`src/rtl/bool_eval_if.sv`:
```
// Handshake and result bundle between the board-side controller and the boolean self-test sequencer.
interface bool_eval_if;
    logic       start;
    logic       abort;
    logic       e_i;
    logic       a_o;
    logic       b_o;
    logic       c_o;
    logic       busy;
    logic       done;
    logic       pass;
    logic [7:0] captured;
    logic [7:0] fail_mask;

    modport slave (
        input  start, abort, e_i,
        output a_o, b_o, c_o, busy, done, pass, captured, fail_mask
    );

    modport master (
        output start, abort, e_i,
        input  a_o, b_o, c_o, busy, done, pass, captured, fail_mask
    );
endinterface

```
`src/rtl/bool_eval_sequencer.sv`:
```
// Walks {a,b,c} through all eight vectors, samples the boolean stage after a settle delay,
// and compares the captured truth table against the expected one.
//
// state  | meaning
// IDLE   | waiting for start; vector outputs parked at 000
// SETTLE | driving vector idx, counting down cnt, sampling e_i at terminal count
// DONE   | one-cycle done pulse; pass/fail_mask hold the verdict
module bool_eval_sequencer #(
    parameter int         SETTLE_CYCLES = 2,
    parameter logic [7:0] EXP_TABLE     = 8'h57
) (
    input  logic         clk,
    input  logic         rst_n,
    bool_eval_if.slave   bus
);

    localparam int            CW       = $clog2(SETTLE_CYCLES) + 1;
    localparam logic [CW-1:0] CNT_LOAD = CW'(SETTLE_CYCLES - 1);
    localparam logic [CW-1:0] CNT_ONE  = CW'(1);

    typedef enum logic [1:0] {
        IDLE   = 2'b00,
        SETTLE = 2'b01,
        DONE   = 2'b10
    } state_t;

    state_t        state, state_nxt;
    logic [2:0]    idx, idx_nxt;
    logic [CW-1:0] cnt, cnt_nxt;
    logic [7:0]    captured, captured_nxt;
    logic [7:0]    fail_mask, fail_mask_nxt;
    logic          pass, pass_nxt;
    logic [7:0]    cap_sample;

    always_ff @(posedge clk or negedge rst_n) begin
        if (!rst_n) begin
            state     <= IDLE;
            idx       <= 3'd0;
            cnt       <= '0;
            captured  <= 8'h00;
            fail_mask <= 8'h00;
            pass      <= 1'b0;
        end else begin
            state     <= state_nxt;
            idx       <= idx_nxt;
            cnt       <= cnt_nxt;
            captured  <= captured_nxt;
            fail_mask <= fail_mask_nxt;
            pass      <= pass_nxt;
        end
    end

    always_comb begin
        state_nxt     = state;
        idx_nxt       = idx;
        cnt_nxt       = cnt;
        captured_nxt  = captured;
        fail_mask_nxt = fail_mask;
        pass_nxt      = pass;
        // Table including the bit sampled on this edge, so the verdict sees all eight vectors.
        cap_sample      = captured;
        cap_sample[idx] = bus.e_i;

        case (state)
            IDLE: begin
                if (bus.start && !bus.abort) begin
                    state_nxt     = SETTLE;
                    idx_nxt       = 3'd0;
                    cnt_nxt       = CNT_LOAD;
                    captured_nxt  = 8'h00;
                    fail_mask_nxt = 8'h00;
                    pass_nxt      = 1'b0;
                end
            end
            SETTLE: begin
                if (bus.abort) begin
                    state_nxt     = IDLE;
                    idx_nxt       = 3'd0;
                    cnt_nxt       = '0;
                    captured_nxt  = 8'h00;
                    fail_mask_nxt = 8'h00;
                    pass_nxt      = 1'b0;
                end else if (cnt != '0) begin
                    cnt_nxt = cnt - CNT_ONE;
                end else begin
                    captured_nxt = cap_sample;
                    if (idx == 3'd7) begin
                        state_nxt     = DONE;
                        fail_mask_nxt = cap_sample ^ EXP_TABLE;
                        pass_nxt      = (cap_sample == EXP_TABLE);
                    end else begin
                        idx_nxt = idx + 3'd1;
                        cnt_nxt = CNT_LOAD;
                    end
                end
            end
            DONE: begin
                state_nxt = IDLE;
                idx_nxt   = 3'd0;
                cnt_nxt   = '0;
                if (bus.abort) begin
                    captured_nxt  = 8'h00;
                    fail_mask_nxt = 8'h00;
                    pass_nxt      = 1'b0;
                end
            end
            default: begin
                state_nxt = IDLE;
                idx_nxt   = 3'd0;
                cnt_nxt   = '0;
            end
        endcase
    end

    assign {bus.a_o, bus.b_o, bus.c_o} = (state == SETTLE) ? idx : 3'b000;
    assign bus.busy      = (state == SETTLE);
    assign bus.done      = (state == DONE);
    assign bus.pass      = pass;
    assign bus.captured  = captured;
    assign bus.fail_mask = fail_mask;

endmodule
```
`src/flat_wrapper.sv`:
```
// flat-port wrapper written by rule: the top's interface ports become plain ports
module bool_eval_sequencer_flat 
#(
    parameter int         SETTLE_CYCLES = 2,
    parameter logic [7:0] EXP_TABLE     = 8'h57
)
  (clk, rst_n, bus_start, bus_abort, bus_e_i, bus_a_o, bus_b_o, bus_c_o, bus_busy, bus_done, bus_pass, bus_captured, bus_fail_mask);
  bool_eval_if bus_i ();
  input  logic clk;
  input  logic rst_n;
  input wire logic [$bits(bus_i.start)-1:0] bus_start;
  input wire logic [$bits(bus_i.abort)-1:0] bus_abort;
  input wire logic [$bits(bus_i.e_i)-1:0] bus_e_i;
  output wire logic [$bits(bus_i.a_o)-1:0] bus_a_o;
  output wire logic [$bits(bus_i.b_o)-1:0] bus_b_o;
  output wire logic [$bits(bus_i.c_o)-1:0] bus_c_o;
  output wire logic [$bits(bus_i.busy)-1:0] bus_busy;
  output wire logic [$bits(bus_i.done)-1:0] bus_done;
  output wire logic [$bits(bus_i.pass)-1:0] bus_pass;
  output wire logic [$bits(bus_i.captured)-1:0] bus_captured;
  output wire logic [$bits(bus_i.fail_mask)-1:0] bus_fail_mask;
  assign bus_i.start = bus_start;
  assign bus_i.abort = bus_abort;
  assign bus_i.e_i = bus_e_i;
  assign bus_a_o = bus_i.a_o;
  assign bus_b_o = bus_i.b_o;
  assign bus_c_o = bus_i.c_o;
  assign bus_busy = bus_i.busy;
  assign bus_done = bus_i.done;
  assign bus_pass = bus_i.pass;
  assign bus_captured = bus_i.captured;
  assign bus_fail_mask = bus_i.fail_mask;
  bool_eval_sequencer #(.SETTLE_CYCLES(SETTLE_CYCLES), .EXP_TABLE(EXP_TABLE)) u_core (.clk(clk), .rst_n(rst_n), .bus(bus_i));
endmodule
```
`config.mk`:
```
export PLATFORM = asap7
export DESIGN_NAME = bool_eval_sequencer_flat
export DESIGN_NICKNAME = d
export VERILOG_FILES = /design/src/rtl/bool_eval_if.sv /design/src/rtl/bool_eval_sequencer.sv /design/src/flat_wrapper.sv
export SDC_FILE = /design/constraint.sdc
export NUM_CORES = 1
export LEC_CHECK = 0
export ABC_AREA = 1
export BUFFER_PORTS_ARGS = -buffer_cell BUFx2_ASAP7_75t_R
export CELL_PAD_IN_SITES_DETAIL_PLACEMENT = 1
export CELL_PAD_IN_SITES_GLOBAL_PLACEMENT = 1
export CORE_UTILIZATION = 42
export CORNER = TC
export CTS_BUF_LIST = BUFx4_ASAP7_75t_R BUFx8_ASAP7_75t_R
export DETAILED_ROUTE_END_ITERATION = 12
export PLACE_DENSITY_LB_ADDON = 0.15
export RECOVER_POWER = 25
export SYNTH_ARGS = -nofsm -noshare
export SYNTH_HDL_FRONTEND = slang
export SYNTH_SLANG_ARGS = --single-unit
```
`constraint.sdc`:
```
# times in ps, capacitances in fF
create_clock -name clk -period 258 [get_ports clk]
set_input_delay 12.9 -clock clk [delete_from_list [all_inputs] [get_ports clk]]
set_output_delay 12.9 -clock clk [all_outputs]
set_load 5 [all_outputs]
```
==> results by group, run 1 <==
Clocking
  – Clock H-tree levels: 1
  – Clk sinks: 24
  – Clock Latency Late Sink: 54 ps
  – Num CTS Buffers: 3
  – Maximum clock insertion buffer count: 2
  – CTS tree: done
  – Clock Tree Root: BUFx4
  – Worst-path clk slew: 27 ps

Critical path
  – Largest stage delay, worst path: 86 ps
  – Crit end category: register
  – Most common cell on crit path: BUFx3
  – Crit path cell chain: BUFx3 > BUFx3 > NOR2x1 > AO21x1 > NAND2x1 > INVx1 > AO22x1
  – Nature of the critical path startpoint: register
  – Slowest stage cell, crit path: DFFASRHQNx1
  – Crit path DAT: 291 ps
  – Critical path class: register to register
  – Buffers & Inverters on Critical Path: 3
  – Crit-path max FO: 4
  – Crit path max-delay family: flip-flops
  – Worst EP required: 296 ps

Routing
  – Final wirelength: 498 um
  – DRC Markers: 0
  – WL M2: 198 um
  – Vias: 1704
  – Via density: 5.84
  – Routed Antenna Nets: 0
  – WL per Instance: 1.71 um
  – First-pass iteration count of the detailed router: 3
  – Initial DRC Count: 19
  – M3 routed WL: 253 um
  – Routed wl M4: 33 um

Hold path
  – HP Class: input port to async pin

Floorplan
  – Die area: 84.9 um2
  – # IOs: 27
  – Starting density of the core: 43.4%
  – Die H: 9.22 um
  – Die Span X: 9.22 um
  – Rows: 26
  – Core Box Area: 50.4 um2

Place
  – GP Congestion: 0.528
  – DP Wirelength: 394 um
  – Buffers on Ports: 26
  – Placed instance count: 274

Final layout
  – Non-Filler Instances: 292
  – Share of cells above drive strength 1: 33.3%
  – Final nets: 246
  – Area Growth Syn to Fin: 34.1%
  – Antenna diode count: 0
  – Fillcell total: 396

Timing
  – WHS: 0.714 ps
  – Layout Skew: 3.10 ps
  – Max Slew Vio Count: 0
  – Crit path time final: 253 ps
  – RSZ-0062 raised after global routing: yes
  – Fin. Hold Viols: 0
  – Slew HR: 66.9%
  – Period utilization: 98.1%
  – Final setup fails: 0
  – Worst slew pin tran: 106 ps
  – FMAX: 3.95 GHz

Synthesis
  – Xor and xnor area share after synthesis: 0%
  – Top cells by area, synth: DFFASRHQNx1 42%, OAI21x1 10%, INVx1 6.4%
  – Synth top area share: 41.6%
  – Main combinational cell family by area after synthesis: simple AND/OR/NAND/NOR gates
  – Synthesized flop and latch total: 24
  – Share of flip-flops with an asynchronous set or reset: 100%
  – Ys flop type: DFFASRHQNx1
  – Synth cell types: 25
  – Compound-gate portion of the synthesized area: 20.9%
  – Count leader, synth: INVx1
  – Avg Inst Size Synth: 0.136 um2
  – Post-Syn Area: 21.9 um2
  – Sequential area share after synthesis: 41.6%
  – Synthesized instance count: 161
  – Area share of fa/ha/maj cells after synthesis: 0%
  – Area leader, netlist: DFFASRHQNx1
  – Most instantiated cells after synthesis: 32 x INVx1, 24 x DFFASRHQNx1, 19 x OAI21x1, 16 x NAND2x1, 15 x NOR2x1
  – Simple-Gate Fraction of Synth Area: 28.7%
  – Synth warn: 1

GRT
  – Gr ovfl total: 0
  – Vias in the first global route: 1675
  – First-pass GRT wire length: 808 um
  – Largest net degree at the start of global routing: 25
  – GRT Resource Usage Total: 7.42%

Pwr
  – Worst vdd ir: 0.00315 V
  – Power density cells: 14200 nW/um2
  – Total power: 0.415 mW
  – Leakage power total: 23.6 nW

Job
  – Max Cap Viol: 0

Status
  – Outcome: finished, final reports clean
-- worst register-to-register path, delay by kind of cell, from the launching register on --
family | cells | stage delay, ps
compound gates | 2 | 51
simple gates | 2 | 31
flops | 1 | 86
buf+inv | 3 | 70
-- final timing paths --
path                                              start                      end  slack (ps)  cells after the start
worst min register to register  u_core.bus.fail_mask[6]  u_core.bus.fail_mask[6]          55                      1
max in group asynchronous                         rst_n  u_core.bus.fail_mask[4]         231                      3
min in group clk                                bus_e_i  u_core.bus.fail_mask[4]          16                      5
worst max register to register            u_core.idx[1]   u_core.bus.captured[6]           5                      7
worst min-delay path                              rst_n            u_core.idx[2]         0.7                      3
worst max-delay path                      u_core.idx[1]   u_core.bus.captured[6]           5                      7
-- flip-flops by register name (all words and copies together), names as in the netlist --
name and count:
u_core.bus.captured 8, u_core.bus.fail_mask 8, u_core.idx 3, u_core.cnt 2, u_core.state 2, u_core.bus.pass 1
-- layout by cell type, fill, tap and decap left out, drive strengths merged --
master	count
BUF	58
INV	35
DFFASRHQN	24
TIEHI	24
NAND2	20
OAI21	19
NOR2	18
AO21	6
OAI22	6
AND3	6
AND2	4
AO22	4
NAND3	4
OR3	3
OA21	2
AOI21	2
OR4	2
NOR3	2
AND4	1
-- routing by layer --
| metal | share of wire [%] | track usage, % |
|---|---|---|
| M7 | 0 | 0 |
| M6 | 0 | 0 |
| M5 | 2.6 | 1.89 |
| M4 | 6.6 | 1.38 |
| M3 | 51 | 15.4 |
| M2 | 40 | 17.2 |
-- logic make-up (layout without fill, tap and decap cells) --
logic type	Yosys count	in the layout
flip-flops	24	24
other	1	24
buffers and inverters	37	93
AO/OA/AOI/OAI	39	39
AND/OR/NAND/NOR	60	60
-- per-stage QoR --
| stage | setup WS [ps] | util (%) | cell area (um2) | setup TNS (ps) |
|---|---|---|---|---|
| 6_report | 4.94 | 58.2 | 29.3 | 0 |
| 2_1_floorplan | -14.3 | - | 22.9 | -66.8 |
| 3_3_place_gp | 6.45 | 54.4 | 27.4 | 0 |
| 3_5_place_dp | 0.640 | 54.4 | 27.4 | 0 |
| 4_1_cts | 2.61 | 56.4 | 28.4 | 0 |
| 5_1_grt | -2.92 | 58.2 | 29.3 | -15.0 |
-- where the power goes --
group | switching, mW | internal [mW] | total [mW]
logic | 0.158 | 0.108 | 0.266
clock network | 0.0351 | 0.0229 | 0.0580
registers | 0.00867 | 0.0828 | 0.0915
-- final cells by class --
type / count / area [um2] / area share (%)
multi-input cells: 99 / 11.1 / 37.7
flip-flops and latches: 24 / 9.10 / 31.0
repair buffers: 55 / 4.62 / 15.8
inverters: 34 / 1.62 / 5.52
well taps: 52 / 1.52 / 5.17
tie cells: 24 / 1.05 / 3.58
clock buffers: 3 / 0.306 / 1.04
clock inverters: 1 / 0.0729 / 0.249
-- what timing repair did --
action                                  in CTS  in global routing
pin swaps                                    1                  4
endpoints found under the setup margin       1                 13
hold buffers                                 3                  0
gates resized for setup                      0                  7
cloned                                       0                  0
setup buffers                                4                  7
hold endpoints to repair                    25                  0
Power figures use the tool's default switching activity.
==> run 2, diff against run 1 <==
- BUFFER_PORTS_ARGS: -buffer_cell BUFx2_ASAP7_75t_R -> -buffer_cell BUFx3_ASAP7_75t_R
==> results by group, run 2 (same netlist as run 1, synthesis figures left out) <==
Status
  – Outcome: finished, final reports clean

Timing
  – Layout Skew: 2.56 ps (-0.543 ps)
  – Crit path time final: 252 ps (-1.23 ps)
  – Max Slew Vio Count: 0 (unchanged)
  – Worst setup margin: 6.17 ps (+1.23 ps)
  – Worst slew pin tran: 107 ps (+0.618 ps)
  – Slew HR: 66.7% (-0.19 points)
  – WHS: 0.0378 ps (-0.676 ps)
  – Period utilization: 97.6% (-0.48 points)
  – RSZ-0062 raised after global routing: yes
  – Final TNS setup: 0 ps (unchanged)
  – Final setup fails: 0 (unchanged)
  – Fin. Hold Viols: 0 (unchanged)
  – FMAX: 3.97 GHz (+0.49%)

Routing
  – DRC Markers: 0 (unchanged)
  – Final wirelength: 500 um (+0.40%)
  – First-pass iteration count of the detailed router: 4 (+1)
  – Routed Antenna Nets: 0 (unchanged)
  – WL per Instance: 1.73 um (+1.4%)
  – Vias: 1687 (-1.0%)
  – Via density: 5.84 (about the same)
  – Initial DRC Count: 13 (-6)

GRT
  – GRT Resource Usage Total: 7.41% (-0.0090 points)
  – Gr ovfl total: 0 (unchanged)
  – First-pass GRT wire length: 803 um (-0.62%)
  – Vias in the first global route: 1645 (-1.8%)
  – Largest net degree at the start of global routing: 25 (unchanged)

Place
  – DP Wirelength: 393 um (-0.46%)
  – Area after DPL: 27.8 um2 (+1.3%)
  – Buffers on Ports: 26 (unchanged)
  – Place WS: -3.15 ps (-3.79 ps)
  – GP Congestion: 0.503 (-4.7%)

Critical path
  – Critical path class: register to register
  – Buffers & Inverters on Critical Path: 2 (-1)
  – Worst EP required: 296 ps (about the same)
  – Crit path DAT: 290 ps (about the same)
  – Crit-path max FO: 5 (+1)
  – Slowest stage cell, crit path: DFFASRHQNx1
  – Crit path cell chain: INVx4 > NOR2x2 > NAND2x2 > OAI21x1 > NOR3x2 > BUFx3 > NAND2x2 > OAI21x1
  – Nature of the critical path startpoint: register
  – Crit path max-delay family: flip-flops
  – Crit end category: register
  – Largest stage delay, worst path: 79 ps (-7 ps)

Pwr
  – Worst vdd ir: 0.00411 V (+30%)
  – Power density cells: 14200 nW/um2 (+0.39%)
  – Leakage power total: 24.5 nW (+3.4%)

Job
  – Max Cap Viol: 0 (unchanged)

Clocking
  – Clk sinks: 24 (unchanged)
  – Worst-path clk slew: 27 ps (about the same)
  – Clock Tree Root: BUFx4
  – Num CTS Buffers: 3 (unchanged)
  – Maximum clock insertion buffer count: 2 (unchanged)
  – Clock H-tree levels: 1 (unchanged)
  – Clock Latency Late Sink: 54 ps (about the same)
  – CTS tree: done

Floorplan
  – Rows: 26 (unchanged)
  – Die Span X: 9.22 um (unchanged)
  – Starting density of the core: 43.4% (unchanged)
  – # IOs: 27 (unchanged)
  – Core Box Area: 50.4 um2 (unchanged)
  – Die H: 9.22 um (unchanged)
  – Die area: 84.9 um2 (unchanged)

Final layout
  – Antenna diode count: 0 (unchanged)
  – Commonest non-fill, non-tap cell in the layout: BUFx3
  – Commonest non-fill, non-tap cells in the layout: 45 x BUFx3, 31 x INVx1, 24 x DFFASRHQNx1, 24 x TIEHIx1, 19 x OAI21x1
  – Fillcell total: 401 (+1.3%)
  – Final nets: 243 (-1.2%)
  – Share of cells above drive strength 1: 32.5% (-0.84 points)
  – Post-route cell area: 29.4 um2 (+0.30%)
  – Biggest regs: u_core.bus.captured (8), u_core.bus.fail_mask (8), u_core.idx (3)
  – Area Growth Syn to Fin: 34.5%

Hold path
  – HP Class: input port to async pin
==> run 2: cell count changes in the layout (fill, tap and decap cells not counted), sizes merged <==
cell  previous run  this run
BUF             58        55
==> run 2: repair_timing <==
item / 4_1_cts / 5_1_grt
resized for setup: 1 / 4
setup buffers: 3 / 4
setup endpoints to repair: 1 / 15
hold endpoints to repair: 25 / 0
hold buffers: 3 / 0
pin swaps: 1 / 3
gates cloned: 0 / 0
==> run 2: path summary, 6_finish.rpt <==
kind	from	endpoint	slack [ps]	cells after the start
worst min-delay path	rst_n	u_core.bus.fail_mask[1]	0.04	3
worst max-delay path	u_core.state[1]	u_core.bus.fail_mask[7]	6	8
max in group asynchronous	rst_n	u_core.bus.captured[3]	232	3
worst max register to register	u_core.state[1]	u_core.bus.fail_mask[7]	6	8
worst min register to register	u_core.bus.fail_mask[2]	u_core.bus.fail_mask[2]	55	1
min in group clk	bus_e_i	u_core.bus.fail_mask[4]	8	5
==> run 2: power by group <==
part | switching, mW | internal, mW | leakage, nW
clock network | 0.0364 | 0.0229 | 0.435
registers | 0.00967 | 0.0828 | 3.46
logic | 0.158 | 0.108 | 20.6
==> run 2: worst register-to-register path: cells and delay by family, from the launching register on <==
| family | cells | stage delay (ps) |
|---|---|---|
| AO/OA/AOI/OAI | 2 | 35 |
| buffers and inverters | 2 | 43 |
| flip-flops | 1 | 79 |
| AND/OR/NAND/NOR | 4 | 79 |
==> run 2: cell type report <==
cell class	instances	area (um2)	share of cell area, %
timing repair buffer	52	4.67	15.9
tie	24	1.05	3.57
sequential	24	9.10	30.9
clock inverter	1	0.0729	0.248
tap	52	1.52	5.15
inverter	34	1.60	5.45
clock buffer	3	0.306	1.04
multi-input combinational	99	11.1	37.8
==> run 2: metrics by stage <==
| step | instances | util, % | power (mW) |
|---|---|---|---|
| global placement | 275 | 55.1 | 0.315 |
| finish | 289 | 58.4 | 0.418 |
| floorplan | 184 | - | 0.263 |
| global route | 289 | 58.4 | 0.433 |
| CTS | 285 | 57.2 | 0.397 |
| detailed placement | 275 | 55.1 | 0.319 |
==> run 2: layer usage <==
layer  track usage (%)  wire (um)
M2                16.4        194
M3                15.7        256
M4                1.71         35
M5                1.99         14
M6                   0          0
M7                   0          0
==> run 3, diff against run 2 <==
- BUFFER_PORTS_ARGS: -buffer_cell BUFx3_ASAP7_75t_R -> default
- CORE_UTILIZATION: 42 -> 46
- DONT_BUFFER_PORTS: default -> 1
==> results by group, run 3 (same netlist as run 1, synthesis figures left out) <==
Status
  – Outcome: finished, final reports clean

Pwr
  – Logic pwr share: 60.6% (-3.1 points)
  – Internal power: 0.212 mW (-0.91%)
  – Net Sw Frac: 48.7% (-0.10 points)
  – Power density cells: 14900 nW/um2 (+4.6%)
  – Total power: 0.413 mW (-1.1%)
  – Register share of total power: 22.9% (+0.8 points)
  – Net Switching: 0.201 mW (-1.3%)
  – Worst vdd ir: 0.00330 V (-20%)
  – Clock power share: 16.5% (+2.3 points)
  – Leakage power total: 21.1 nW (-14%)

Critical path
  – Crit-path max FO: 5 (unchanged)
  – Nature of the critical path startpoint: register
  – Critical path class: register to register
  – Crit end category: register
  – Worst EP required: 293 ps (-2 ps)
  – Crit path DAT: 286 ps (-4 ps)

Timing
  – Crit path time final: 250 ps (-1.71 ps)
  – Final setup fails: 0 (unchanged)
  – Final TNS setup: 0 ps (unchanged)
  – RSZ-0062 raised after global routing: yes
  – Worst slew pin tran: 105 ps (-1.41 ps)
  – Fin. Hold Viols: 0 (unchanged)
  – Worst setup margin: 7.89 ps (+1.71 ps)
  – Period utilization: 96.9% (-0.66 points)
  – Layout Skew: 2.56 ps (+0.00487 ps)
  – FMAX: 4.00 GHz (+0.69%)
  – Max Slew Vio Count: 0 (unchanged)
  – Slew HR: 67.1% (+0.44 points)

Floorplan
  – Core Box Area: 46.3 um2 (-8.2%)
  – Die Span X: 8.90 um (-3.5%)
  – Rows: 25 (-3.8%)
  – Die H: 8.90 um (-3.5%)
  – Die area: 79.1 um2 (-6.8%)
  – # IOs: 27 (unchanged)
  – Starting density of the core: 47.2% (+3.9 points)

Final layout
  – Biggest regs: u_core.bus.captured (8), u_core.bus.fail_mask (8), u_core.idx (3)
  – Antenna diode count: 0 (unchanged)
  – Commonest non-fill, non-tap cells in the layout: 31 x INVx1, 24 x DFFASRHQNx1, 24 x TIEHIx1, 21 x BUFx3, 19 x OAI21x1
  – Commonest non-fill, non-tap cell in the layout: INVx1
  – Final nets: 223 (-8.2%)
  – Area Growth Syn to Fin: 27.1%
  – Non-Filler Instances: 267 (-7.6%)
  – Fillcell total: 354 (-12%)
  – Share of cells above drive strength 1: 25.3% (-7.1 points)

Clocking
  – CTS tree: done
  – Clock Latency Late Sink: 53 ps (about the same)
  – Clock H-tree levels: 1 (unchanged)
  – Num CTS Buffers: 3 (unchanged)
  – Maximum clock insertion buffer count: 2 (unchanged)
  – Clk sinks: 24 (unchanged)
  – Worst-path clk slew: 26 ps (about the same)
  – Clock Tree Root: BUFx4

Routing
  – Initial DRC Count: 14 (+1)
  – DRC Markers: 0 (unchanged)
  – First-pass iteration count of the detailed router: 2 (-2)
  – Vias: 1605 (-4.9%)
  – Routed Antenna Nets: 0 (unchanged)
  – WL per Instance: 1.84 um (+6.1%)
  – Via density: 6.01 (+3.0%)
  – Final wirelength: 490 um (-2.0%)

GRT
  – Gr ovfl total: 0 (unchanged)
  – M2 GRT Util: 16.4% (-0.027 points)
  – Vias in the first global route: 1527 (-7.2%)
  – M4 global-route usage: 1.64% (-0.073 points)
  – GRT busiest layer: M3
  – Largest net degree at the start of global routing: 25 (unchanged)
  – First-pass GRT wire length: 775 um (-3.5%)
  – GRT Resource Usage Total: 7.90% (+0.49 points)
  – GR Layer Usage M3: 17.6% (+2.0 points)

Hold path
  – HP Class: input port to register

Place
  – GP Congestion: 0.500 (-0.62%)
  – DP Wirelength: 372 um (-5.3%)
  – Placed instance count: 252 (-8.4%)
  – Buffers on Ports: 0 (-100%)
  – Place WS: -3.43 ps (-0.288 ps)

Job
  – Max Cap Viol: 0 (unchanged)
run 3: cell count changes in the layout (fill, tap and decap cells not counted), sizes merged:
cell / delta
BUF: -20
INV: -1
NOR3: +1
run 3: area by class of cell:
cell class              count  area, um2  share of cell area [%]
multi-input cells         100       11.3                    40.5
well taps                  50       1.46                    5.24
flip-flops and latches     24       9.10                    32.7
clock buffers               4      0.481                    1.73
tie cells                  24       1.05                    3.78
inverters                  34       1.60                    5.77
repair buffers             31       2.86                    10.3
run 3: path summary, 6_finish.rpt:
path | from | to | slack (ps) | cells past startpoint
min in group asynchronous | rst_n | u_core.bus.captured[1] | 6 | 3
worst min-delay path | bus_e_i | u_core.bus.captured[3] | 0.6 | 4
worst max-delay path | u_core.state[1] | u_core.bus.fail_mask[1] | 8 | 6
worst min register to register | u_core.bus.fail_mask[6] | u_core.bus.fail_mask[6] | 55 | 1
worst max register to register | u_core.state[1] | u_core.bus.fail_mask[1] | 8 | 6
max in group asynchronous | rst_n | u_core.idx[1] | 227 | 3
run 3: critical path, stage by stage, from the launching register on:
cell         delay (ps)
DFFASRHQNx1          77
INVx4                13
NOR2x2               14
NAND2x2              17
OAI21x1              37
NOR3x1               49
OAI21x1              21
run 3: repair_timing:
action | CTS | global route
setup endpoints to repair | 3 | 7
setup buffers | 0 | 4
hold buffers | 6 | 0
pin swaps | 1 | 3
gates resized for setup | 1 | 3
gates cloned | 0 | 1
endpoints found under the hold margin | 30 | 0
run 3: per-layer routing:
metal | routed length, um | vias to the layer above | share of wire (%)
M3 | 258 | 82 | 53
M1 | - | 602 | -
M6 | 0 | 0 | 0
M5 | 19 | 0 | 3.9
M4 | 35 | 21 | 7.1
M2 | 177 | 900 | 36
M7 | 0 | - | 0
run 3: per-stage QoR:
step	hold WS (ps)	instance area, um2	utilization (%)
detailed placement	-7.78	26.0	56.2
global placement	-7.78	26.0	56.2
global route	1.25	27.8	60.1
finish	0.602	27.8	60.1
floorplan	-8.26	22.9	-
CTS	0.862	27.0	58.3
run 3: power by group through the flow:
| stage | sequential [mW] | clock [mW] | combinational, mW |
|---|---|---|---|
| floorplan | 0.0927 | 0 | 0.170 |
| global placement | 0.0976 | 0 | 0.219 |
| detailed placement | 0.0981 | 0 | 0.221 |
| CTS | 0.0959 | 0.0684 | 0.227 |
| global route | 0.0956 | 0.0717 | 0.261 |
| finish | 0.0948 | 0.0681 | 0.250 |
